--- src/rtl/fetch_ctrl.sv ---
// Fetch sequencer: walks FETCH/LOOKUP/ISSUE, runs an I_RAM refill on a cache miss, and takes interrupts at ISSUE.
// Building with FETCH_CTRL_PERF_EN defined adds saturating hit/miss counters.
module fetch_ctrl #(
  parameter int unsigned RAM_LAT = 2
) (
  input  logic       g_clk,
  input  logic       g_clr,
  input  logic       run,
  input  logic       stall,
  input  logic       flush,
  input  logic       i_pending,
  input  logic       i_odv,
  output logic [1:0] pc_ctl,
  output logic       pc_mux_sel,
  output logic       imar_ld,
  output logic       ir_ld,
  output logic       psr0_ld,
  output logic       cache_rd,
  output logic       cache_fill,
  output logic       ram_ce,
  output logic       ram_rw,
  output logic       i_ack,
  output logic [2:0] state,
  output logic [7:0] hit_cnt,
  output logic [7:0] miss_cnt
);

  typedef enum logic [2:0] {
    IDLE   = 3'd0,
    FETCH  = 3'd1,
    LOOKUP = 3'd2,
    FILL   = 3'd3,
    ISSUE  = 3'd4,
    VECTOR = 3'd5
  } state_e;

  localparam logic [1:0] PC_HOLD = 2'b00;
  localparam logic [1:0] PC_INC  = 2'b01;
  localparam logic [1:0] PC_LOAD = 2'b10;
  localparam logic [3:0] LAT     = 4'(RAM_LAT);

  state_e     state_q, state_d;
  logic [3:0] cnt_q, cnt_d;
  logic       flush_pend_q, flush_pend_d;
  logic       hit_ev, miss_ev;

  always_ff @(posedge g_clk) begin
    if (g_clr) begin
      state_q      <= IDLE;
      cnt_q        <= 4'd0;
      flush_pend_q <= 1'b0;
    end else begin
      state_q      <= state_d;
      cnt_q        <= cnt_d;
      flush_pend_q <= flush_pend_d;
    end
  end

  always_comb begin
    state_d      = state_q;
    cnt_d        = cnt_q;
    flush_pend_d = flush_pend_q;
    pc_ctl       = PC_HOLD;
    pc_mux_sel   = 1'b0;
    imar_ld      = 1'b0;
    ir_ld        = 1'b0;
    psr0_ld      = 1'b0;
    cache_rd     = 1'b0;
    cache_fill   = 1'b0;
    ram_ce       = 1'b0;
    ram_rw       = 1'b0;
    i_ack        = 1'b0;
    hit_ev       = 1'b0;
    miss_ev      = 1'b0;
    if (!g_clr) begin
      case (state_q)
        IDLE: begin
          if (run) state_d = FETCH;
        end
        FETCH: begin
          imar_ld = 1'b1;
          if (flush) begin
            pc_ctl  = PC_LOAD;
            state_d = FETCH;
          end else begin
            state_d = LOOKUP;
          end
        end
        LOOKUP: begin
          cache_rd = 1'b1;
          if (flush) begin
            pc_ctl  = PC_LOAD;
            state_d = FETCH;
          end else if (i_odv) begin
            ir_ld   = 1'b1;
            pc_ctl  = PC_INC;
            hit_ev  = 1'b1;
            state_d = ISSUE;
          end else begin
            miss_ev = 1'b1;
            cnt_d   = LAT;
            state_d = FILL;
          end
        end
        FILL: begin
          // A flush cannot abort the refill; it is remembered and applied on exit.
          ram_ce = 1'b1;
          ram_rw = 1'b1;
          if (flush) flush_pend_d = 1'b1;
          if (cnt_q <= 4'd1) begin
            cache_fill = 1'b1;
            cnt_d      = 4'd0;
            if (flush_pend_q || flush) begin
              pc_ctl       = PC_LOAD;
              flush_pend_d = 1'b0;
              state_d      = FETCH;
            end else begin
              state_d = LOOKUP;
            end
          end else begin
            cnt_d = cnt_q - 4'd1;
          end
        end
        ISSUE: begin
          if (flush) begin
            pc_ctl  = PC_LOAD;
            state_d = FETCH;
          end else if (!stall) begin
            psr0_ld = 1'b1;
            if (i_pending)  state_d = VECTOR;
            else if (run)   state_d = FETCH;
            else            state_d = IDLE;
          end
        end
        VECTOR: begin
          pc_ctl = PC_LOAD;
          if (!flush) begin
            pc_mux_sel = 1'b1;
            i_ack      = 1'b1;
          end
          state_d = FETCH;
        end
        default: state_d = IDLE;
      endcase
    end
  end

  assign state = state_q;

`ifdef FETCH_CTRL_PERF_EN
  logic [7:0] hit_cnt_q, miss_cnt_q;

  always_ff @(posedge g_clk) begin
    if (g_clr) begin
      hit_cnt_q  <= 8'd0;
      miss_cnt_q <= 8'd0;
    end else begin
      if (hit_ev && hit_cnt_q != 8'hFF)   hit_cnt_q  <= hit_cnt_q + 8'd1;
      if (miss_ev && miss_cnt_q != 8'hFF) miss_cnt_q <= miss_cnt_q + 8'd1;
    end
  end

  assign hit_cnt  = hit_cnt_q;
  assign miss_cnt = miss_cnt_q;
`else
  logic unused_ev;
  assign unused_ev = hit_ev ^ miss_ev;
  assign hit_cnt   = 8'd0;
  assign miss_cnt  = 8'd0;
`endif

endmodule

--- config.mk ---
export PLATFORM = ihp-sg13g2
export DESIGN_NAME = fetch_ctrl
export DESIGN_NICKNAME = d
export VERILOG_FILES = /design/src/rtl/fetch_ctrl.sv
export SDC_FILE = /design/constraint.sdc
export NUM_CORES = 1
export LEC_CHECK = 0
export ABC_CLOCK_PERIOD_IN_PS = 1500
export BUFFER_PORTS_ARGS = -buffer_cell sg13g2_buf_4
export CAP_MARGIN = 20
export CORE_AREA = 20 20 85 88
export DETAILED_ROUTE_END_ITERATION = 10
export DIE_AREA = 0 0 105 108
export PLACE_DENSITY = 0.62
export SLEW_MARGIN = 20
export SYNTH_ARGS = -nofsm -noshare
export SYNTH_HDL_FRONTEND = slang
export SYNTH_SLANG_ARGS = --single-unit
--- constraint.sdc ---
create_clock -name g_clk -period 1.5 [get_ports g_clk]
set_input_delay 0.45 -clock g_clk [delete_from_list [all_inputs] [get_ports g_clk]]
set_output_delay 0.45 -clock g_clk [all_outputs]
set_load 0.05 [all_outputs]
==> results of run 1 <==
cells in the mapped netlist:
cell type / instances
or3_1: 1
a22oi_1: 2
buf_2: 1
tielo: 1
nor3_1: 9
o21ai_1: 8
nand3b_1: 3
nor4_1: 5
nor2_1: 13
nor2b_2: 1
a21o_1: 1
dfrbpq_1: 8
nor2_2: 1
nand2_1: 5
inv_1: 5
a21oi_1: 10
or2_1: 3
a221oi_1: 1
nand2b_1: 1
buf_1: 22
tiehi: 1
and2_1: 2
path summary, 6_finish.rpt:
path / start / endpoint / slack [ps] / depth (start not counted)
hold reg to reg: cnt_q[3]$_SDFFE_PP0P_ / cnt_q[3]$_SDFFE_PP0P_ / 310 / 2
hold / removal: cnt_q[3]$_SDFFE_PP0P_ / cnt_q[3]$_SDFFE_PP0P_ / 310 / 2
setup / recovery: flush / pc_ctl[1] / 50 / 6
setup reg to reg: state[0]$_SDFFE_PP0P_ / state[0]$_SDFFE_PP0P_ / 510 / 5
state kept, by name, indices dropped and copies added (netlist names):
register      count
cnt_q             4
state             3
flush_pend_q      1
power groups by stage:
stage          logic (uW)  registers [uW]  clock network (uW)
2_1_floorplan        99.7             312                   0
3_3_place_gp          127             306                   0
3_5_place_dp          127             306                   0
4_1_cts               128             302                96.7
5_1_grt               143             303                 107
6_report              132             303                92.3
tightest hold or removal path, cell delays in order, from the launching register on:
cell	delay (ps)
dfrbpq_1	210
inv_1	40
nor3_1	40
final cells by class:
type / instances / area, um2
Timing Repair Buffer: 29 / 376
Fill cell: 287 / 2460
Inverter: 5 / 27.2
Sequential cell: 8 / 399
Tie cell: 24 / 174
Multi-Input combinational cell: 66 / 689
Clock buffer: 4 / 34.5
kinds of logic (layout without fill, tap and decap cells):
group | count (synthesis) | after routing | share of synthesized area [%]
and+or+nand+nor | 44 | 44 | 32.7
buffers and inverters | 28 | 38 | 16.2
AOI/OAI and AO/OA | 22 | 22 | 17.5
DFF | 8 | 8 | 32.4
other | 2 | 24 | 1.20
routing by layer:
layer | track usage [%] | part of all wire (%)
Metal4 | 0 | 0.92
Metal3 | 5.18 | 40
Metal2 | 11.0 | 59
Metal5 | 0 | 0
what timing repair did:
item | 4_1_cts | 5_1_grt
endpoints found under the hold margin | 0 | 0
hold buffers | 0 | 0
setup endpoints to repair | 0 | 7
gates resized for setup | 0 | 3
setup buffers | 0 | 2
metrics by stage:
stage | setup slack, ps | util [%] | area (um2)
after floorplan | -162 | - | 1520
after global placement | 49.2 | 39.2 | 1630
final | 50.4 | 40.8 | 1700
after CTS | 29.9 | 40.0 | 1670
after detailed placement | 30.4 | 39.2 | 1630
after global routing | -4.31 | 40.8 | 1700
==> out/metrics.yaml, run 1 <==
routing:
  dr_total_vias: 707
  vias_per_cell: 5.20
  wl_per_cell_um: 22.5
  wl_metal4_um: 28
  route.detailed.drc: 0
  metal2_length_mm: 1.80
  finalWirelength_mm: 3.06
  dr_wl_metal3_mm: 1.23
  drt_iter0_markers: 47
  firstDrtPassIters: 4
  antenna_left: 0
cells_and_area:
  final_cell_mix: "buf_4 (20), tielo (16), nor2_1 (11)"
  final_common_cell: "buf_4"
  diodes: 0
  drive_above_1_share_pct: 32.4
  syn_to_final_growth_pct: 40.5
  fin_nets: 144
  stdcell_count: 136
power_and_ir_drop:
  power_switching_share_pct: 28.1
  switchingPower_uw: 148
  combPwrFrac_pct: 25.0
  power.leakage_uw: 0.158
  intPower_uw: 378
  vdd_drop_max_v: 0.00211
  clkPwrFrac_pct: 17.5
  total_power_uw: 526
  pwr-share-seq_pct: 57.5
  p_per_area_nw_per_um2: 310
floorplan:
  io-pin-count: 37
  fp.coreArea_um2: 4160
  nWellTaps: 0
  die_h_um: 108
  dieArea_um2: 11300
  row_count: 17
  start_util_pct: 29.1
  die_w_um: 105
critical_path:
  critPathKind: "in2out"
  slowest_delay_ps: 160
  path_max_fanout: 8
  crit_arrival_ps: 1000
  slowest_stage: "nor4_2"
  path_delay_family: "simple AND/OR/NAND/NOR gates"
  cp-end-kind: "output pin"
  crit_path_frequent_cell: "nand2_2"
  crit_path_start_kind: "input port"
  crit_required_ps: 1050
  crit_buf_inv: 2
  worstPathCellList: "buf_4, nand2_2, nand2_2, a21oi_2, nor4_2, buf_8"
placed_design:
  portBuffers: 20
  gp_congestion: 0.510
  post-dp-hpwl_mm: 2.57
  dp.cells: 130
clocking:
  clock-root-buffer: "buf_2"
  clockBufferDepth: 2
  clk_pin_slew_worst_paths_ps: 50
  cts_tree: "built"
  cts.sinks: 8
  htreeDepth: 1
  clock_latency_ps: 150
  cts_buffers: 3
hold_path:
  hold_class: "reg2reg"
sta:
  worst_pin_slew_ps: 262
  post-route-period-util_pct: 96.6
  setup_viol: 0
  fin_tns_setup_ps: 0
  slew_headroom_pct: 89.5
  hold-worst-slack_ps: 313
  rsz0062_at_grt: "true"
  drv_slew: 0
  min_period_ps: 1450
  finClkSkew_ps: 7.83
  max_freq_mhz: 690
  fanout_violations: 0
  hold_violations: 0
yosys:
  synth_area_leaders: "dfrbpq_1 (32%), buf_1 (13%), nor2_1 (7.8%)"
  ys_warn_count: 1
  yosysUniqueCellTypes: 22
  ys_ff_latch: 8
  syn_area_um2: 1210
  ys_seq_area_share_pct: 32.4
  netlist_instances: 104
  syn-mean-instance-area_um2: 11.6
  synth_area_leader_cell: "dfrbpq_1"
  synth.top_cell.area_share_pct: 32.4
status:
  status: "complete, no violations"
global_routing:
  grt_overflow: 0
  antenna_found_initial: 0
  grt_pass1_wl_mm: 4.87
  grt_max_degree: 9
  grt_pass1_vias: 713
  track_usage_pct: 3.88
run:
  maxCapViolations: 0
No activity file was read; power rests on OpenSTA's default activity.
==> inputs of run 2 (changes only) <==
--- a/config.mk
+++ b/config.mk
@@ -8,10 +8,10 @@
 export ABC_CLOCK_PERIOD_IN_PS = 1500
 export BUFFER_PORTS_ARGS = -buffer_cell sg13g2_buf_4
 export CAP_MARGIN = 20
-export CORE_AREA = 20 20 85 88
+export CORE_AREA = 20 20 83 86
 export DETAILED_ROUTE_END_ITERATION = 10
-export DIE_AREA = 0 0 105 108
-export PLACE_DENSITY = 0.62
+export DIE_AREA = 0 0 103 106
+export PLACE_DENSITY = 0.65
 export SLEW_MARGIN = 20
 export SYNTH_ARGS = -nofsm -noshare
 export SYNTH_HDL_FRONTEND = slang
==> out/metrics.yaml, run 2 (synthesis gave the netlist of run 1 again) <==
floorplan:
  die_w_um: 103
  row_count: 16
  die_h_um: 106
  io-pin-count: 37
  start_util_pct: 32.1
  nWellTaps: 0
  fp.coreArea_um2: 3770
  dieArea_um2: 10900
global_routing:
  grt_pass1_wl_mm: 4.69
  grt_max_degree: 9
  antenna_found_initial: 0
  grt_pass1_vias: 723
  track_usage_pct: 3.99
  grt_overflow: 0
placed_design:
  dp.cells: 131
  post-dp-hpwl_mm: 2.52
  pre_cts_slack_ps: 33.4
  gp_congestion: 0.539
  portBuffers: 20
cells_and_area:
  drive_above_1_share_pct: 30.0
  fin_nets: 148
  final_common_cell: "buf_4"
  largest_reg_flops: 4
  final_cell_mix: "buf_4 (21), tielo (16), buf_1 (12)"
  diodes: 0
  stdcell_count: 140
  top_register: "cnt_q"
  syn_to_final_growth_pct: 43.0
  fill_cells: 240
critical_path:
  r2r_cells: 6
  r2r-start: "state[2]$_SDFFE_PP0P_"
  cp-startpoint: "cnt_q[2]$_SDFFE_PP0P_"
  path_max_fanout: 6
  critPathCapture: "pc_ctl[1]"
  r2r_end: "state[0]$_SDFFE_PP0P_"
  cp-end-kind: "output pin"
  critPathKind: "reg2out"
  crit_arrival_ps: 990
  crit_path_start_kind: "flop"
  reg2reg_slack_ps: 480
  crit_required_ps: 1050
clocking:
  cts.sinks: 8
  clock-root-buffer: "buf_2"
  cts_tree: "built"
  clk_pin_slew_worst_paths_ps: 60
  cts_buffers: 3
  clock_latency_ps: 150
  clockBufferDepth: 2
  htreeDepth: 1
run:
  maxCapViolations: 0
sta:
  post-route-period-util_pct: 96.0
  worst_pin_slew_ps: 259
  drv_slew: 0
  fin_tns_setup_ps: 0
  setup_ws_ps: 59.5
  max_freq_mhz: 694
  finClkSkew_ps: 2.78
  hold-worst-slack_ps: 308
  min_period_ps: 1440
  fanout_violations: 0
  hold_violations: 0
  setup_viol: 0
  slew_headroom_pct: 89.7
routing:
  dr_total_vias: 712
  drt_iter0_markers: 66
  finalWirelength_mm: 3.03
  wl_per_cell_um: 21.6
  route.detailed.drc: 0
  antenna_left: 0
  vias_per_cell: 5.09
  firstDrtPassIters: 4
power_and_ir_drop:
  vdd_drop_max_v: 0.00151
  total_power_uw: 534
  power.leakage_uw: 0.135
  p_per_area_nw_per_um2: 309
status:
  status: "complete, no violations"
hold_path:
  hold_class: "reg2reg"
## run 2: changes by cell type in the layout (fill, tap and decap cells not counted), sizes merged
cell,previous run,this run
buf,33,37
## run 2: repair_timing
action / CTS / global route
gates resized for setup: 0 / 1
hold buffers: 0 / 0
setup buffers: 0 / 5
endpoints found under the setup margin: 0 / 4
## run 2: per-layer routing
| metal | track usage [%] | vias to the layer above | wire [um] |
|---|---|---|---|
| Metal2 | 10.6 | 311 | 1670 |
| Metal4 | 0 | 0 | 28 |
| Metal3 | 6.06 | 11 | 1320 |
| Metal5 | 0 | - | 0 |
| Metal1 | - | 390 | - |
## run 2: worst max-delay path, stage by stage, from the launching register on
cell and delay [ps]:
dfrbpq_1 220, or3_1 180, a21oi_1 100, nor2_1 70, nor4_2 130, buf_8 130
## run 2: layout make-up
cell class	instances	area (um2)	area share, %
clock buffer	4	34.5	1.99
multi-input combinational	66	689	39.8
inverter	5	27.2	1.57
timing repair buffer	33	408	23.6
sequential	8	397	23.0
tie	24	174	10.1
## run 2: power breakdown
| group | internal, uW | switching, uW |
|---|---|---|
| combinational | 39.0 | 99.4 |
| sequential | 295 | 3.47 |
| clock | 47.1 | 50.0 |
## run 2: metrics by stage
step | utilization, % | cell area (um2)
floorplan | - | 1520
global placement | 43.6 | 1640
detailed placement | 43.6 | 1640
CTS | 44.5 | 1680
global route | 45.9 | 1730
finish | 45.9 | 1730
## run 2: how the worst min path moves through the flow
stage,start,to,slack (ps),depth (start not counted)
6_report,cnt_q[3]$_SDFFE_PP0P_,cnt_q[3]$_SDFFE_PP0P_,310,2
2_1_floorplan,cnt_q[3]$_SDFFE_PP0P_,cnt_q[3]$_SDFFE_PP0P_,280,2
3_5_place_dp,cnt_q[3]$_SDFFE_PP0P_,cnt_q[3]$_SDFFE_PP0P_,290,2
4_1_cts,cnt_q[3]$_SDFFE_PP0P_,cnt_q[3]$_SDFFE_PP0P_,310,2
3_3_place_gp,cnt_q[3]$_SDFFE_PP0P_,cnt_q[3]$_SDFFE_PP0P_,290,2
5_1_grt,cnt_q[3]$_SDFFE_PP0P_,cnt_q[3]$_SDFFE_PP0P_,330,2
==> inputs of run 3 (changes only) <==
--- a/config.mk
+++ b/config.mk
@@ -12,6 +12,7 @@
 export DETAILED_ROUTE_END_ITERATION = 10
 export DIE_AREA = 0 0 103 106
 export PLACE_DENSITY = 0.65
+export REMOVE_ABC_BUFFERS = 1
 export SLEW_MARGIN = 20
 export SYNTH_ARGS = -nofsm -noshare
 export SYNTH_HDL_FRONTEND = slang
==> out/metrics.yaml, run 3 (synthesis gave the netlist of run 1 again) <==
status:
  status: "complete, no violations"
cells_and_area:
  diodes: 0
  syn_to_final_growth_pct: 39.0
  largest_reg_flops: 4
  final_common_cell: "buf_4"
  stdcell_count: 138
  final_cell_mix: "buf_4 (19), tielo (16), nor2_1 (12)"
  fin_nets: 147
  top_register: "cnt_q"
  drive_above_1_share_pct: 26.1
hold_path:
  holdCritStartpoint: "flush_pend_q$_SDFFE_PP0P_"
  min_to: "flush_pend_q$_SDFFE_PP0P_"
  min_path_cells: 2
  hold_class: "reg2reg"
floorplan:
  row_count: 16
  dieArea_um2: 10900
  die_w_um: 103
  start_util_pct: 32.1
  die_h_um: 106
  io-pin-count: 37
  nWellTaps: 0
  fp.coreArea_um2: 3770
critical_path:
  cp-end-kind: "output pin"
  slowest_stage: "nor4_2"
  path_max_fanout: 5
  r2r_end: "cnt_q[2]$_SDFFE_PP0P_"
  r2r-start: "state[2]$_SDFFE_PP0P_"
  slowest_delay_ps: 190
  critPathKind: "in2out"
  reg2reg_slack_ps: 520
  crit_required_ps: 1050
  cp-startpoint: "flush"
  crit_arrival_ps: 1000
  crit_path_start_kind: "input port"
  r2r_cells: 5
  worstPathCellList: "buf_8, nand2_2, nand2_2, a21oi_2, nor4_2, buf_8"
sta:
  slew_headroom_pct: 89.3
  fin_tns_setup_ps: 0
  fanout_violations: 0
  min_period_ps: 1450
  drv_slew: 0
  rsz0062_at_grt: "true"
  hold_violations: 0
  post-route-period-util_pct: 96.8
  max_freq_mhz: 689
  worst_pin_slew_ps: 268
  hold-worst-slack_ps: 320
  finClkSkew_ps: 4.43
  setup_viol: 0
routing:
  dr_wl_metal3_mm: 1.37
  firstDrtPassIters: 4
  wl_per_cell_um: 23.6
  vias_per_cell: 5.20
  dr_total_vias: 718
  antenna_left: 0
  metal2_length_mm: 1.80
  route.detailed.drc: 0
  wl_metal4_um: 92
  finalWirelength_mm: 3.26
  drt_iter0_markers: 126
clocking:
  clock_latency_ps: 150
  cts_hold_buffers: 0
  clockBufferDepth: 2
  clock-root-buffer: "buf_2"
  cts.sinks: 8
  cts_buffers: 3
  htreeDepth: 1
  cts_tree: "built"
  clk_pin_slew_worst_paths_ps: 50
  postCtsSetupRepairBufs: 0
global_routing:
  grt_max_degree: 9
  antenna_found_initial: 0
  grt_overflow: 0
  grt_pass1_vias: 714
  track_usage_pct: 4.23
  grt_pass1_wl_mm: 4.94
placed_design:
  gp_congestion: 0.544
  dp.cells: 135
  portBuffers: 20
  post-dp-hpwl_mm: 2.72
power_and_ir_drop:
  p_per_area_nw_per_um2: 312
  power.leakage_uw: 0.137
  vdd_drop_max_v: 0.00243
run:
  maxCapViolations: 0
==> run 3: cell count changes in the layout (fill, tap and decap cells not counted), moves of 2 or more <==
cell      previous run  this run
dfrbpq_2             3         1
dfrbpq_1             5         7
nor4_2               4         2
buf_1               12         9
buf_4               21        19
nor4_1               1         3
buf_2                3         5
==> run 3: metal layers <==
metal / global-route usage (%) / vias to the layer above / share of wire (%)
Metal5: 0 / - / 0
Metal2: 11.8 / 314 / 55
Metal4: 0 / 0 / 2.8
Metal3: 6.02 / 18 / 42
Metal1: - / 386 / -
==> run 3: worst max-delay path by stage <==
| stage | end | slack (ps) | cells past startpoint |
|---|---|---|---|
| finish | pc_ctl[1] | 50 | 6 |
| global route | psr0_ld | -40 | 4 |
| CTS | pc_ctl[1] | 4 | 6 |
| detailed placement | pc_ctl[1] | -40 | 6 |
| global placement | pc_ctl[1] | -40 | 6 |
| floorplan | ir_ld | -830 | 3 |
==> run 3: through the flow <==
stage / setup slack (ps) / area, um2 / power, uW / util [%]
after floorplan: -835 / 1200 / 386 / -
after global placement: -40.0 / 1590 / 429 / 42.1
after detailed placement: -42.3 / 1590 / 430 / 42.1
after CTS: 4.39 / 1630 / 520 / 43.3
after global routing: -36.2 / 1680 / 551 / 44.6
final: 47.9 / 1680 / 525 / 44.6
==> run 3: critical path: cells and delay by family <==
family / cells / cell delay (ps)
AND/OR/NAND/NOR: 3 / 300
buffers and inverters: 2 / 200
AO/OA/AOI/OAI: 1 / 60
==> run 3: cell type report <==
cell class / instances / area, um2
fillers: 254 / 2090
multi-input cells: 66 / 653
repair buffers: 32 / 406
flip-flops and latches: 8 / 394
tie cells: 24 / 174
clock buffers: 3 / 27.2
inverters: 5 / 27.2
==> run 3: power by group <==
| group | internal, uW | switching [uW] |
|---|---|---|
| sequential | 295 | 6.57 |
| combinational | 39.1 | 96.4 |
| clock | 39.6 | 48.2 |
==> run 3: what timing repair did <==
action	4_1_cts	5_1_grt
pin swaps	0	2
gates resized for setup	2	9
endpoints found under the setup margin	3	6
